==> config.mk <==
export PLATFORM = ihp-sg13g2
export DESIGN_NAME = pll_reset_sequencer
export DESIGN_NICKNAME = d
export VERILOG_FILES = /design/src/rtl/pll_seq_pkg.sv /design/src/rtl/sync_ff.sv /design/src/rtl/pll_reset_sequencer.sv
export SDC_FILE = /design/constraint.sdc
export NUM_CORES = 1
export LEC_CHECK = 0
export ABC_AREA = 1
export BUFFER_PORTS_ARGS = -buffer_cell sg13g2_buf_2
export CORE_ASPECT_RATIO = 0.7
export CORE_MARGIN = 20
export CORE_UTILIZATION = 40
export CTS_BUF_LIST = sg13g2_buf_2
export DETAILED_ROUTE_END_ITERATION = 12
export PLACE_DENSITY_LB_ADDON = 0.05
export SLEW_MARGIN = 20
export SYNTH_ARGS = -nofsm -noshare
export SYNTH_HDL_FRONTEND = slang
export SYNTH_SLANG_ARGS = --single-unit
==> constraint.sdc <==
create_clock -name clk -period 2.4 [get_ports clk]
set_input_delay 0.12 -clock clk [delete_from_list [all_inputs] [get_ports clk]]
set_output_delay 0.12 -clock clk [all_outputs]
set_load 0.05 [all_outputs]
==> src/rtl/pll_seq_pkg.sv <==
// Shared types and sizing helpers for the PLL reset sequencer.
// Holds the sequencer state encoding and the shared counter width calculation.
package pll_seq_pkg;

   typedef enum logic [1:0] {
      PLL_RST,
      WAIT_LOCK,
      STABLE,
      RUN
   } state_t;

   // Width of a down-counter that must hold (max cycle count - 1).
   function automatic int cnt_width(input int a, input int b, input int c);
      int m;
      m = a;
      if (b > m) m = b;
      if (c > m) m = c;
      return (m < 2) ? 1 : $clog2(m);
   endfunction

endpackage

==> src/rtl/sync_ff.sv <==
// Generic multi-flop synchronizer for a single asynchronous bit.
// Latency is STAGES cycles; there is no handshake and no backpressure.
module sync_ff #(
   parameter int STAGES = 2
) (
   input  logic clk,
   input  logic reset,
   input  logic d,
   output logic q
);

   logic [STAGES-1:0] sr;

   always_ff @(posedge clk) begin
      if (reset) begin
         sr <= '0;
      end else begin
         sr <= {sr[STAGES-2:0], d};
      end
   end

   assign q = sr[STAGES-1];

endmodule

==> src/rtl/pll_reset_sequencer.sv <==
// Sequences PLL reset and system reset from the PLL lock indication (oscillator domain).
// Lock to sys_reset release is SYNC_STAGES+1+STABLE_CYCLES cycles; no flow control.
module pll_reset_sequencer
   import pll_seq_pkg::*;
#(
   parameter int RST_CYCLES    = 16,
   parameter int LOCK_TIMEOUT  = 65536,
   parameter int STABLE_CYCLES = 1024,
   parameter int SYNC_STAGES   = 2,
   parameter int CNT_W         = 8
) (
   input  logic             clk,
   input  logic             reset,
   input  logic             pll_locked,
   output logic             pll_rst,
   output logic             sys_reset,
   output logic             ready,
   output logic [CNT_W-1:0] retry_count,
   output logic [CNT_W-1:0] loss_count
);

   localparam int CW = cnt_width(RST_CYCLES, LOCK_TIMEOUT, STABLE_CYCLES);

   localparam logic [CW-1:0] RST_LOAD    = CW'(RST_CYCLES - 1);
   localparam logic [CW-1:0] TO_LOAD     = CW'(LOCK_TIMEOUT - 1);
   localparam logic [CW-1:0] STABLE_LOAD = CW'(STABLE_CYCLES - 1);

   logic          lock_s;
   state_t        state;
   state_t        state_nx;
   logic [CW-1:0] cnt;
   logic [CW-1:0] cnt_nx;
   logic          retry_inc;
   logic          loss_inc;

   sync_ff #(
      .STAGES(SYNC_STAGES)
   ) u_lock_sync (
      .clk  (clk),
      .reset(reset),
      .d    (pll_locked),
      .q    (lock_s)
   );

   always_comb begin
      state_nx  = state;
      cnt_nx    = cnt - CW'(1);
      retry_inc = 1'b0;
      loss_inc  = 1'b0;
      case (state)
         PLL_RST: begin
            if (cnt == '0) begin
               state_nx = WAIT_LOCK;
               cnt_nx   = TO_LOAD;
            end
         end
         WAIT_LOCK: begin
            // Lock takes priority over a timeout expiring on the same cycle.
            if (lock_s) begin
               state_nx = STABLE;
               cnt_nx   = STABLE_LOAD;
            end else if (cnt == '0) begin
               state_nx  = PLL_RST;
               cnt_nx    = RST_LOAD;
               retry_inc = 1'b1;
            end
         end
         STABLE: begin
            if (!lock_s) begin
               state_nx = WAIT_LOCK;
               cnt_nx   = TO_LOAD;
            end else if (cnt == '0) begin
               state_nx = RUN;
               cnt_nx   = '0;
            end
         end
         RUN: begin
            cnt_nx = cnt;
            if (!lock_s) begin
               state_nx = PLL_RST;
               cnt_nx   = RST_LOAD;
               loss_inc = 1'b1;
            end
         end
         default: begin
            state_nx = PLL_RST;
            cnt_nx   = RST_LOAD;
         end
      endcase
   end

   // Reset counts as an entry into PLL_RST, so the pulse timing from reset
   // release matches a pulse triggered by a timeout or a lock loss.
   always_ff @(posedge clk) begin
      if (reset) begin
         state       <= PLL_RST;
         cnt         <= RST_LOAD;
         pll_rst     <= 1'b1;
         sys_reset   <= 1'b1;
         ready       <= 1'b0;
         retry_count <= '0;
         loss_count  <= '0;
      end else begin
         state     <= state_nx;
         cnt       <= cnt_nx;
         pll_rst   <= (state_nx == PLL_RST);
         sys_reset <= (state_nx != RUN);
         ready     <= (state_nx == RUN);
         if (retry_inc && (retry_count != '1)) begin
            retry_count <= retry_count + CNT_W'(1);
         end
         if (loss_inc && (loss_count != '1)) begin
            loss_count <= loss_count + CNT_W'(1);
         end
      end
   end

endmodule

; Yosys cells after proc, flatten, opt, wreduce, memory -nomap -nowiden
; Cells that the tools add are included.
[totals]
register_bits = 39
latch_bits = 0
ram_bits = 0
rom_bits = 0
inputBits = 3
output_inout_bits = 19
mem_count = 0
[classes]
n_addsub = 3
mul = 0
n_div = 0
n_lt_le_gt_ge = 0
n_eq_ne = 8
n_shift = 0
mux = 19
bitwise = 0
n_reduce_logical = 5
[ops]
columns = op, count
row1 = 16-bit two-way mux, 6
row2 = 16-bit case mux with 4 select lines, 1
row3 = "8-bit by 1-bit adder with 8-bit output, second input constant", 2
row4 = 16-bit zero test, 1
row5 = "8-bit != test, second input constant", 2
row6 = "16-bit by 1-bit subtractor with 16-bit output, second input constant", 1
row7 = 2-bit two-way mux, 6
row8 = 2-bit case mux with 4 select lines, 1
row9 = "2-bit equality test, second input constant", 3
row10 = 1-bit two-way mux, 5
row11 = 2-bit zero test, 2
row12 = "2-bit != test, second input constant", 2
row13 = "2-bit by 1-bit equality test with 1-bit output, second input constant", 1
row14 = 1-bit logical AND, 2

; Longest topological paths before layout
; Gate-level depths: netlist (run 1).
[depth]
depth_word = 5
depth_mapped = 15

; By module
; Synthesis (run 1) repeated with hierarchy kept, for this count alone.
[unflattened]
hier_cells = 256
area_unflattened_um2 = 3732.2
[modules_own_cells]
columns = module, instances, cells_each, area_per_inst_um2
row1 = pll_reset_sequencer, 1, 249, 3590.7
row2 = sync_ff, 1, 7, 141.5

; Worst setup path after synthesis (run 1)
; Ideal clock, no wire load.
[synth_path]
path_kind = register to register
start = reg cnt[0]
end = reg retry_count[3]
setup_time_ps = 121
arrival_ps = 1780
path_slack_ps = 499
path_stages_with_launch = 14
n_path_buf = 0
period_less_slack_ps = 1901
cell_sequence = dfrbpq_1 -> nor2_2 -> nand3_1 -> nor3_2 -> nand3_1 -> nor3_2 -> nand3_1 -> nor3_2 -> nand3_1 -> nor2b_2 -> nand2_2 -> nor2b_2 -> nor2_1 -> nor2_1
[synth_between]
elab_chain_cells = 5
[synth_rtl]
columns = item, line_no
row1 = from (decl), pll_reset_sequencer.sv:31  ; logic [CW-1:0] cnt;
row2 = from (signal assigned), pll_reset_sequencer.sv:105  ; cnt <= cnt_nx;
row3 = 16-bit zero test, pll_reset_sequencer.sv:62  ; end else if (cnt == '0) begin
row4 = 1-bit two-way mux, pll_reset_sequencer.sv:62
row5 = 1-bit two-way mux, pll_reset_sequencer.sv:59  ; if (lock_s) begin
row6 = 1-bit two-way mux, pll_reset_sequencer.sv:50  ; case (state)
row7 = 1-bit logical AND, pll_reset_sequencer.sv:109  ; if (retry_inc && (retry_count != '1)) begin
row8 = to (signal assigned), pll_reset_sequencer.sv:110  ; retry_count <= retry_count + CNT_W'(1);
row9 = to (decl), pll_reset_sequencer.sv:18  ; output logic [CNT_W-1:0] retry_count,
; Every way passes these cells.
; A chain may end at the register's enable or synchronous reset.

; Final worst setup path (run 1)
[layout_path]
start = reg cnt[0]
end = reg retry_count[7]
; The elaborated chain is that of the path after synthesis.

==> results of run 1 <==
[state kept, by name, summed over array words and instances, names as in the netlist]
register,count
ready,1
u_lock_sync.sr,2
cnt,16
loss_count,8
state,2
sys_reset,1
pll_rst,1
retry_count,8
[cell families after synthesis]
family | after synthesis | share of synthesized area [%]
compound gates | 51 | 12.6
xor+xnor | 7 | 2.76
buf+inv | 29 | 4.53
flops | 39 | 51.9
other cells | 1 | 0.197
simple gates | 124 | 28.1
[cell type report]
cell class	instances	area, µm²	area share (%)
timing repair buffer	31	279	6.50
multi-input combinational	182	1600	37.2
clock inverter	1	5.44	0.127
sequential	39	1910	44.5
inverter	25	138	3.21
tie	39	283	6.59
clock buffer	9	81.6	1.90
[power by group through the flow]
stage / combinational (W) / sequential [W] / clock [W]
3_5_place_dp: 0.0000288 / 0.000886 / 0
2_1_floorplan: 0.0000231 / 0.000885 / 0
3_3_place_gp: 0.0000288 / 0.000886 / 0
4_1_cts: 0.0000301 / 0.000870 / 0.000225
6_report: 0.0000307 / 0.000871 / 0.000215
5_1_grt: 0.0000358 / 0.000868 / 0.000250
[metal layers]
layer,vias up,routed length [µm],share of wire (%),global-route usage [%]
Metal5,-,0,0,0
Metal4,0,40,0.69,0
Metal3,16,2860,49,7.99
Metal1,953,-,-,-
Metal2,718,2910,50,11.0
[cell usage after synthesis]
cell	n	area, µm²
a21oi_1	30	272
nand2_1	41	298
nand3_1	12	109
nor2_1	32	232
nor3_2	4	65.3
inv_1	24	131
nand2_2	1	10.9
nand2b_1	5	45.4
inv_2	1	7.26
tiehi	1	7.26
buf_1	4	29.0
nor2b_1	13	118
xor2_1	1	14.5
nor2_2	2	21.8
xnor2_1	6	87.1
nor2b_2	2	25.4
nor3_1	10	90.7
dfrbpq_1	39	1910
and2_1	2	18.1
o21ai_1	21	191
[timing repair]
action	in CTS	in global routing
setup buffers	0	2
hold buffers	1	0
hold endpoints to repair	1	0
endpoints found under the setup margin	0	25
[stage by stage]
step | worst slack, ns | area (µm²) | hold slack, ns | utilization [%]
after global placement | 0.267 | 4170 | 0.257 | 48.3
after floorplan | 0.499 | 3960 | 0.185 | -
after CTS | 0.108 | 4270 | 0.0139 | 49.5
after global routing | 0.0381 | 4300 | 0.000935 | 49.7
final | 0.256 | 4300 | 0.0264 | 49.7
after detailed placement | 0.130 | 4170 | 0.258 | 48.3
[worst paths after layout]
path | startpoint | cells past startpoint | slack, ns | endpoint
min reg2reg | u_lock_sync.sr[0] | 1 | 0.27 | u_lock_sync.sr[1]
min | reset | 2 | 0.03 | retry_count[6]
max reg2reg | cnt[0] | 12 | 0.26 | retry_count[7]
max | cnt[0] | 12 | 0.26 | retry_count[7]
==> flow_summary.yaml, run 1 <==
pwr:
  p_comb_share_pct: 2.7
  vdd_ir_drop_max_mv: 3.04
  swShare_pct: 14.6
  p_int_w: 0.000953
  p_seq_share_pct: 78.0
  powerDensity_mw_per_mm2: 260
  p_clk_share_pct: 19.2
  p_total_w: 0.00112
  power_switching_w: 0.000163
  p_leak_nw: 279
setup_path:
  crit_chain: "nor2_2 > nand3_1 > nor3_2 > nand3_1 > nor3_2 > nand3_1 > nor3_2 > nand3_1 > buf_4 > nor3_1 > nand2b_1 > a21oi_1"
  cp.buffers_inverters: 1
  crit_family: "simple AND/OR/NAND/NOR gates"
  cp_slowest_stage_delay_ns: 0.22
  crit_slowest_cell: "dfrbpq_1"
  crit_path_start_kind: "flip-flop"
  worst_path_most_repeated_cell: "nand3_1"
  path_class: "reg2reg"
  endpoint_kind: "flip-flop"
  cp_max_fo: 4
  cp.arrival_ns: 2.27
  worstPathRequired_ns: 2.53
drt:
  drtAntennaViolNets: 0
  drtIter0Drc: 30
  vias: 1687
  drt-total-wl_um: 5810
  drc: 0
  wire_per_inst_um: 17.8
  vias_per_cell: 5.17
  drtPass1Iterations: 4
synth:
  yosysSeqAreaShare_pct: 51.9
  synth_cell_type_count: 20
  syn_inst: 251
  ys.warnings.count: 1
  syn_area_per_cell_um2: 14.7
  synth-seq-cells: 39
  netlist_area_mm2: 0.00368
clocking:
  clkTransAtPathRegs_ns: 0.06
  cts_buffers: 9
  clockBufferDepth: 2
  htree_num_levels: 3
  clkLatencyLatePin_ns: 0.25
  tritoncts: "done"
  cts-root-buf: "buf_2"
  numClockSinks: 39
  cts-resized-gates: 0
placement:
  gp_congestion: 0.477
  placed_cells: 313
  dp_hpwl_um: 4390
  io_buffers: 21
layout:
  fillers: 538
  fin_nets: 330
  layout.cells.most_common_list: "nand2_1, dfrbpq_1, tiehi"
  area_growth_pct: 16.7
  mostFrequentLayoutCell: "nand2_1"
  n_antenna_cell: 0
  drive_gt1_share_pct: 12.6
  fin_cells: 326
floorplan:
  row_count: 20
  io_pins: 22
  core_mm2: 0.00864
  fp.dieH_um: 120
  dieArea_mm2: 0.0186
  initial_utilization_pct: 42.6
  die_w_um: 155
  nWellTaps: 0
timing:
  worst_pin_slew_ns: 0.395
  rsz0062_at_grt: "false"
  fmax_mhz: 466
  min_period_ns: 2.14
  fin_worst_skew_ns: 0.00799
  slew_viol_final: 0
  timing.final.crit_share_pct: 89.3
  drv_fanout: 0
  setup_violations: 0
  hold_violations: 0
  relSlewSlack_pct: 84.2
  setup-tns-final_ns: 0
outcome:
  status: "complete, no violations"
global_route:
  antenna_found_initial: 0
  track_usage_pct: 4.65
  grt_overflow_total: 0
  grt_pass1_wl_um: 9690
  grt_pass1_vias: 1711
  grt_start_max_net_pins: 9
hold_path:
  hold_path_class: "in2reg"
flow_run:
  max_cap_viol_count: 0
Power figures use the tool's default switching activity.
==> run 2: changes to the inputs <==
==> constraint.sdc (replaced) <==
create_clock -name clk -period 2.26 [get_ports clk]
set_input_delay 0.113 -clock clk [delete_from_list [all_inputs] [get_ports clk]]
set_output_delay 0.113 -clock clk [all_outputs]
set_load 0.05 [all_outputs]
==> flow_summary.yaml, run 2 (synthesized netlist as in run 1, its figures left out) <==
outcome:
  status: "complete, no violations"
timing:
  fin_worst_skew_ns: 0.0246
  min_period_ns: 2.06
  slew_viol_final: 0
  drv_fanout: 0
  relSlewSlack_pct: 83.4
  fmax_mhz: 486
  setup-tns-final_ns: 0
  worst_slack_ns: 0.203
  setup_violations: 0
  rsz0062_at_grt: "false"
  timing.final.crit_share_pct: 91.0
  hold_violations: 0
  worst_pin_slew_ns: 0.417
clocking:
  clockBufferDepth: 2
  cts-root-buf: "buf_2"
  cts_buffers: 9
  clkTransAtPathRegs_ns: 0.08
  clkLatencyLatePin_ns: 0.27
  tritoncts: "done"
  htree_num_levels: 3
  cts-resized-gates: 0
  numClockSinks: 39
global_route:
  grt_overflow_total: 0
  track_usage_pct: 4.62
  grt_start_max_net_pins: 9
  antenna_found_initial: 0
  grt_pass1_wl_um: 9650
  grt_pass1_vias: 1767
layout:
  fin_util_pct: 50.2
  final_area_mm2: 0.00433
  top_regs: "cnt: 16 flops, loss_count: 8 flops, retry_count: 8 flops"
  layout.cells.most_common_list: "nand2_1, dfrbpq_1, tiehi"
  n_antenna_cell: 0
  mostFrequentLayoutCell: "nand2_1"
  drive_gt1_share_pct: 12.4
  fillers: 540
  fin_nets: 334
  area_growth_pct: 17.7
  largest_reg_flops: 16
  top_register: "cnt"
pwr:
  powerDensity_mw_per_mm2: 275
  vdd_ir_drop_max_mv: 1.87
  p_leak_nw: 277
drt:
  vias_per_cell: 5.07
  vias: 1673
  drtAntennaViolNets: 0
  wire_per_inst_um: 17.4
  drc: 0
  drt-total-wl_um: 5740
  drtPass1Iterations: 4
  drtIter0Drc: 33
floorplan:
  row_count: 20
  die_w_um: 155
  nWellTaps: 0
  initial_utilization_pct: 42.6
  dieArea_mm2: 0.0186
  core_mm2: 0.00864
  fp.dieH_um: 120
  io_pins: 22
setup_path:
  endpoint_kind: "flip-flop"
  worst_path_most_repeated_cell: "nand3_1"
  cp_num_cells: 14
  cp_max_fo: 6
  crit_chain: "nor2_2 > nand3_1 > nor3_2 > nand3_1 > nor3_2 > nand3_1 > nor3_2 > nand3_1 > buf_4 > buf_1 > nor2_1 > nor2b_1 > o21ai_1 > a21oi_1"
  cp.arrival_ns: 2.18
  reg2reg_depth: 14
  worstSetupStartpoint: "cnt[1]"
  crit_end: "cnt[4]"
  r2r_start: "cnt[1]"
  ff2ff_setup_slack_ns: 0.20
  crit_family: "simple AND/OR/NAND/NOR gates"
  worstPathRequired_ns: 2.38
  cp.buffers_inverters: 2
  r2r_end: "cnt[4]"
  path_class: "reg2reg"
  crit_slowest_cell: "dfrbpq_1"
  cp_slowest_stage_delay_ns: 0.23
  crit_path_start_kind: "flip-flop"
placement:
  pre_cts_slack_ns: 0.109
  dp_hpwl_um: 4320
  io_buffers: 21
  gp_congestion: 0.478
  dpl_cell_area_mm2: 0.00418
hold_path:
  hold_path_class: "reg2reg"
  worstHoldStart: "u_lock_sync.sr[0]"
flow_run:
  max_cap_viol_count: 0
==> run 2: cell count changes in the layout (fill, tap and decap cells not counted), sizes merged <==
cell / delta
buf: +3
dlygate4sd3: +1
==> run 2: power breakdown <==
part           internal, W  switching (W)
Combinational    0.0000117      0.0000219
Clock            0.0000798       0.000155
Sequential        0.000920     0.00000340
==> run 2: layout make-up <==
class                      instances  area [µm²]  area share [%]
inverter                          25         138            3.18
multi-input combinational        182        1600            36.9
clock inverter                     1        5.44           0.126
tie                               39         283            6.53
sequential                        39        1910            44.1
clock buffer                       9        81.6            1.88
timing repair buffer              35         318            7.33
==> run 2: how the worst min path moves through the flow <==
stage / endpoint / slack [ns] / cells past startpoint
after detailed placement: u_lock_sync.sr[1] / 0.25 / 1
after CTS: u_lock_sync.sr[1] / 0.27 / 1
after global placement: u_lock_sync.sr[1] / 0.26 / 1
after floorplan: state[0] / 0.18 / 1
final: u_lock_sync.sr[1] / 0.27 / 1
after global routing: u_lock_sync.sr[1] / 0.29 / 1
==> run 2: repair_timing <==
item                                    4_1_cts  5_1_grt
endpoints found under the setup margin        0       26
setup buffers                                 0        4
hold buffers                                  2        0
hold endpoints to repair                      2        0
==> run 2: stage by stage <==
step / hold WS (ns) / total power, W / cells
2_1_floorplan: 0.178 / 0.000964 / 289
3_3_place_gp: 0.257 / 0.000971 / 314
3_5_place_dp: 0.254 / 0.000971 / 314
4_1_cts: 0.273 / 0.00120 / 326
5_1_grt: 0.291 / 0.00124 / 330
6_report: 0.268 / 0.00119 / 330
==> run 2: per-layer routing <==
layer / vias up / routed length (µm) / track usage, %
Metal4: 0 / 89 / 0
Metal2: 701 / 2810 / 10.8
Metal3: 9 / 2840 / 7.99
Metal1: 963 / - / -
Metal5: - / 0 / 0
==> run 3: changes to the inputs <==
--- a/config.mk
+++ b/config.mk
@@ -7,6 +7,8 @@
 export LEC_CHECK = 0
 export ABC_AREA = 1
 export BUFFER_PORTS_ARGS = -buffer_cell sg13g2_buf_2
+export CELL_PAD_IN_SITES_DETAIL_PLACEMENT = 0
+export CELL_PAD_IN_SITES_GLOBAL_PLACEMENT = 1
 export CORE_ASPECT_RATIO = 0.7
 export CORE_MARGIN = 20
 export CORE_UTILIZATION = 40
==> flow_summary.yaml, run 3 (synthesized netlist as in run 1, its figures left out) <==
flow_run:
  max_cap_viol_count: 0
clocking:
  tritoncts: "done"
  cts_buffers: 9
  htree_num_levels: 3
  clkTransAtPathRegs_ns: 0.07
  clockBufferDepth: 2
  numClockSinks: 39
  cts-root-buf: "buf_2"
  clkLatencyLatePin_ns: 0.25
timing:
  slew_viol_final: 0
  fin_worst_skew_ns: 0.00974
  worst_slack_ns: 0.200
  drv_fanout: 0
  fmax_mhz: 486
  hold_violations: 0
  relSlewSlack_pct: 84.2
  setup_violations: 0
  setup-tns-final_ns: 0
  min_period_ns: 2.06
  worst_pin_slew_ns: 0.397
  timing.final.crit_share_pct: 91.1
  rsz0062_at_grt: "false"
setup_path:
  cp_max_fo: 6
  endpoint_kind: "flip-flop"
  worstPathRequired_ns: 2.39
  cp.arrival_ns: 2.19
  reg2reg_depth: 14
  crit_path_start_kind: "flip-flop"
  r2r_end: "retry_count[3]"
  r2r_start: "cnt[0]"
  path_class: "reg2reg"
  ff2ff_setup_slack_ns: 0.20
layout:
  drive_gt1_share_pct: 12.6
  top_regs: "cnt: 16 flops, loss_count: 8 flops, retry_count: 8 flops"
  top_register: "cnt"
  area_growth_pct: 16.7
  fin_nets: 330
  mostFrequentLayoutCell: "nand2_1"
  largest_reg_flops: 16
  n_antenna_cell: 0
  layout.cells.most_common_list: "nand2_1, dfrbpq_1, tiehi"
global_route:
  grt_use_metal3_pct: 8.37
  grt_pass1_vias: 1773
  top_usage_layer: "Metal2"
  antenna_found_initial: 0
  track_usage_pct: 4.51
  grt_start_max_net_pins: 9
  grt_overflow_total: 0
  metal2_usage_pct: 9.82
  grt_pass1_wl_um: 9530
  grt_util_metal4_pct: 0
floorplan:
  row_count: 20
  nWellTaps: 0
  core_mm2: 0.00864
  io_pins: 22
  die_w_um: 155
  fp.dieH_um: 120
  dieArea_mm2: 0.0186
  initial_utilization_pct: 42.6
drt:
  wire_per_inst_um: 17.5
  vias_per_cell: 5.10
  drt-total-wl_um: 5700
  drtIter0Drc: 26
  drtAntennaViolNets: 0
  drtPass1Iterations: 4
  vias: 1661
  drc: 0
pwr:
  powerDensity_mw_per_mm2: 275
  p_leak_nw: 280
  vdd_ir_drop_max_mv: 1.91
hold_path:
  hold_path_end: "cnt[15]"
  hold_path_class: "in2reg"
  hold-path-cell-count: 2
  worstHoldStart: "reset"
placement:
  gp_congestion: 0.477
  dp_hpwl_um: 4390
  pre_cts_slack_ns: 0.0938
  io_buffers: 21
outcome:
  status: "complete, no violations"
run 3: cell types whose count changed in the layout (fill, tap and decap cells not counted), sizes merged:
cell,delta
buf,-3
dlygate4sd3,-1
run 3: worst max-delay path by stage:
stage                     startpoint              to
after CTS                     cnt[0]  retry_count[3]
after global placement        cnt[0]  retry_count[3]
final                         cnt[0]  retry_count[3]
after global routing          cnt[0]  retry_count[3]
after floorplan               cnt[0]  retry_count[3]
after detailed placement      cnt[0]  retry_count[3]
run 3: layout make-up:
type / count / area (µm²)
Inverter: 25 / 138
Tie cell: 39 / 283
Timing Repair Buffer: 31 / 279
Fill cell: 546 / 4340
Multi-Input combinational cell: 182 / 1600
Clock inverter: 1 / 5.44
Clock buffer: 9 / 81.6
Sequential cell: 39 / 1910
run 3: through the flow:
| stage | cells | total power (W) | utilization (%) | hold WS [ns] | instance area, µm² |
|---|---|---|---|---|---|
| CTS | 325 | 0.00120 | 49.6 | 0.0127 | 4280 |
| global placement | 314 | 0.000971 | 48.4 | 0.253 | 4180 |
| finish | 326 | 0.00118 | 49.7 | 0.0285 | 4300 |
| global route | 326 | 0.00123 | 49.7 | 0.00592 | 4300 |
| detailed placement | 314 | 0.000971 | 48.4 | 0.251 | 4180 |
| floorplan | 289 | 0.000964 | - | 0.178 | 3960 |
run 3: report_power, final:
| group | total, W | internal [W] | switching [W] |
|---|---|---|---|
| sequential | 0.000924 | 0.000921 | 0.00000327 |
| clock | 0.000226 | 0.0000797 | 0.000147 |
| combinational | 0.0000328 | 0.0000107 | 0.0000220 |
| total | 0.00118 | 0.00101 | 0.000172 |
run 3: what timing repair did:
action / CTS / global route
endpoints found under the setup margin: 0 / 25
setup buffers: 0 / 1
hold buffers: 1 / 0
resized for setup: 0 / 0
hold endpoints to repair: 1 / 0
run 3: critical path, stage by stage, from the launching register on:
cell and delay, ns:
dfrbpq_1 0.22, nor2_2 0.10, nand3_1 0.17, nor3_2 0.15, nand3_1 0.19, nor3_2 0.18, nand3_1 0.14, nor3_2 0.14
nand3_1 0.11, buf_4 0.10, nor2b_2 0.14, nand2_2 0.10, nor2b_2 0.07, nor2_1 0.04, nor2_1 0.06
run 3: routing by layer:
metal / part of all wire [%] / routed length (µm) / up-vias
Metal1: - / - / 952
Metal2: 50 / 2850 / 705
Metal3: 50 / 2840 / 4
Metal4: 0.16 / 9 / 0
Metal5: 0 / 0 / -
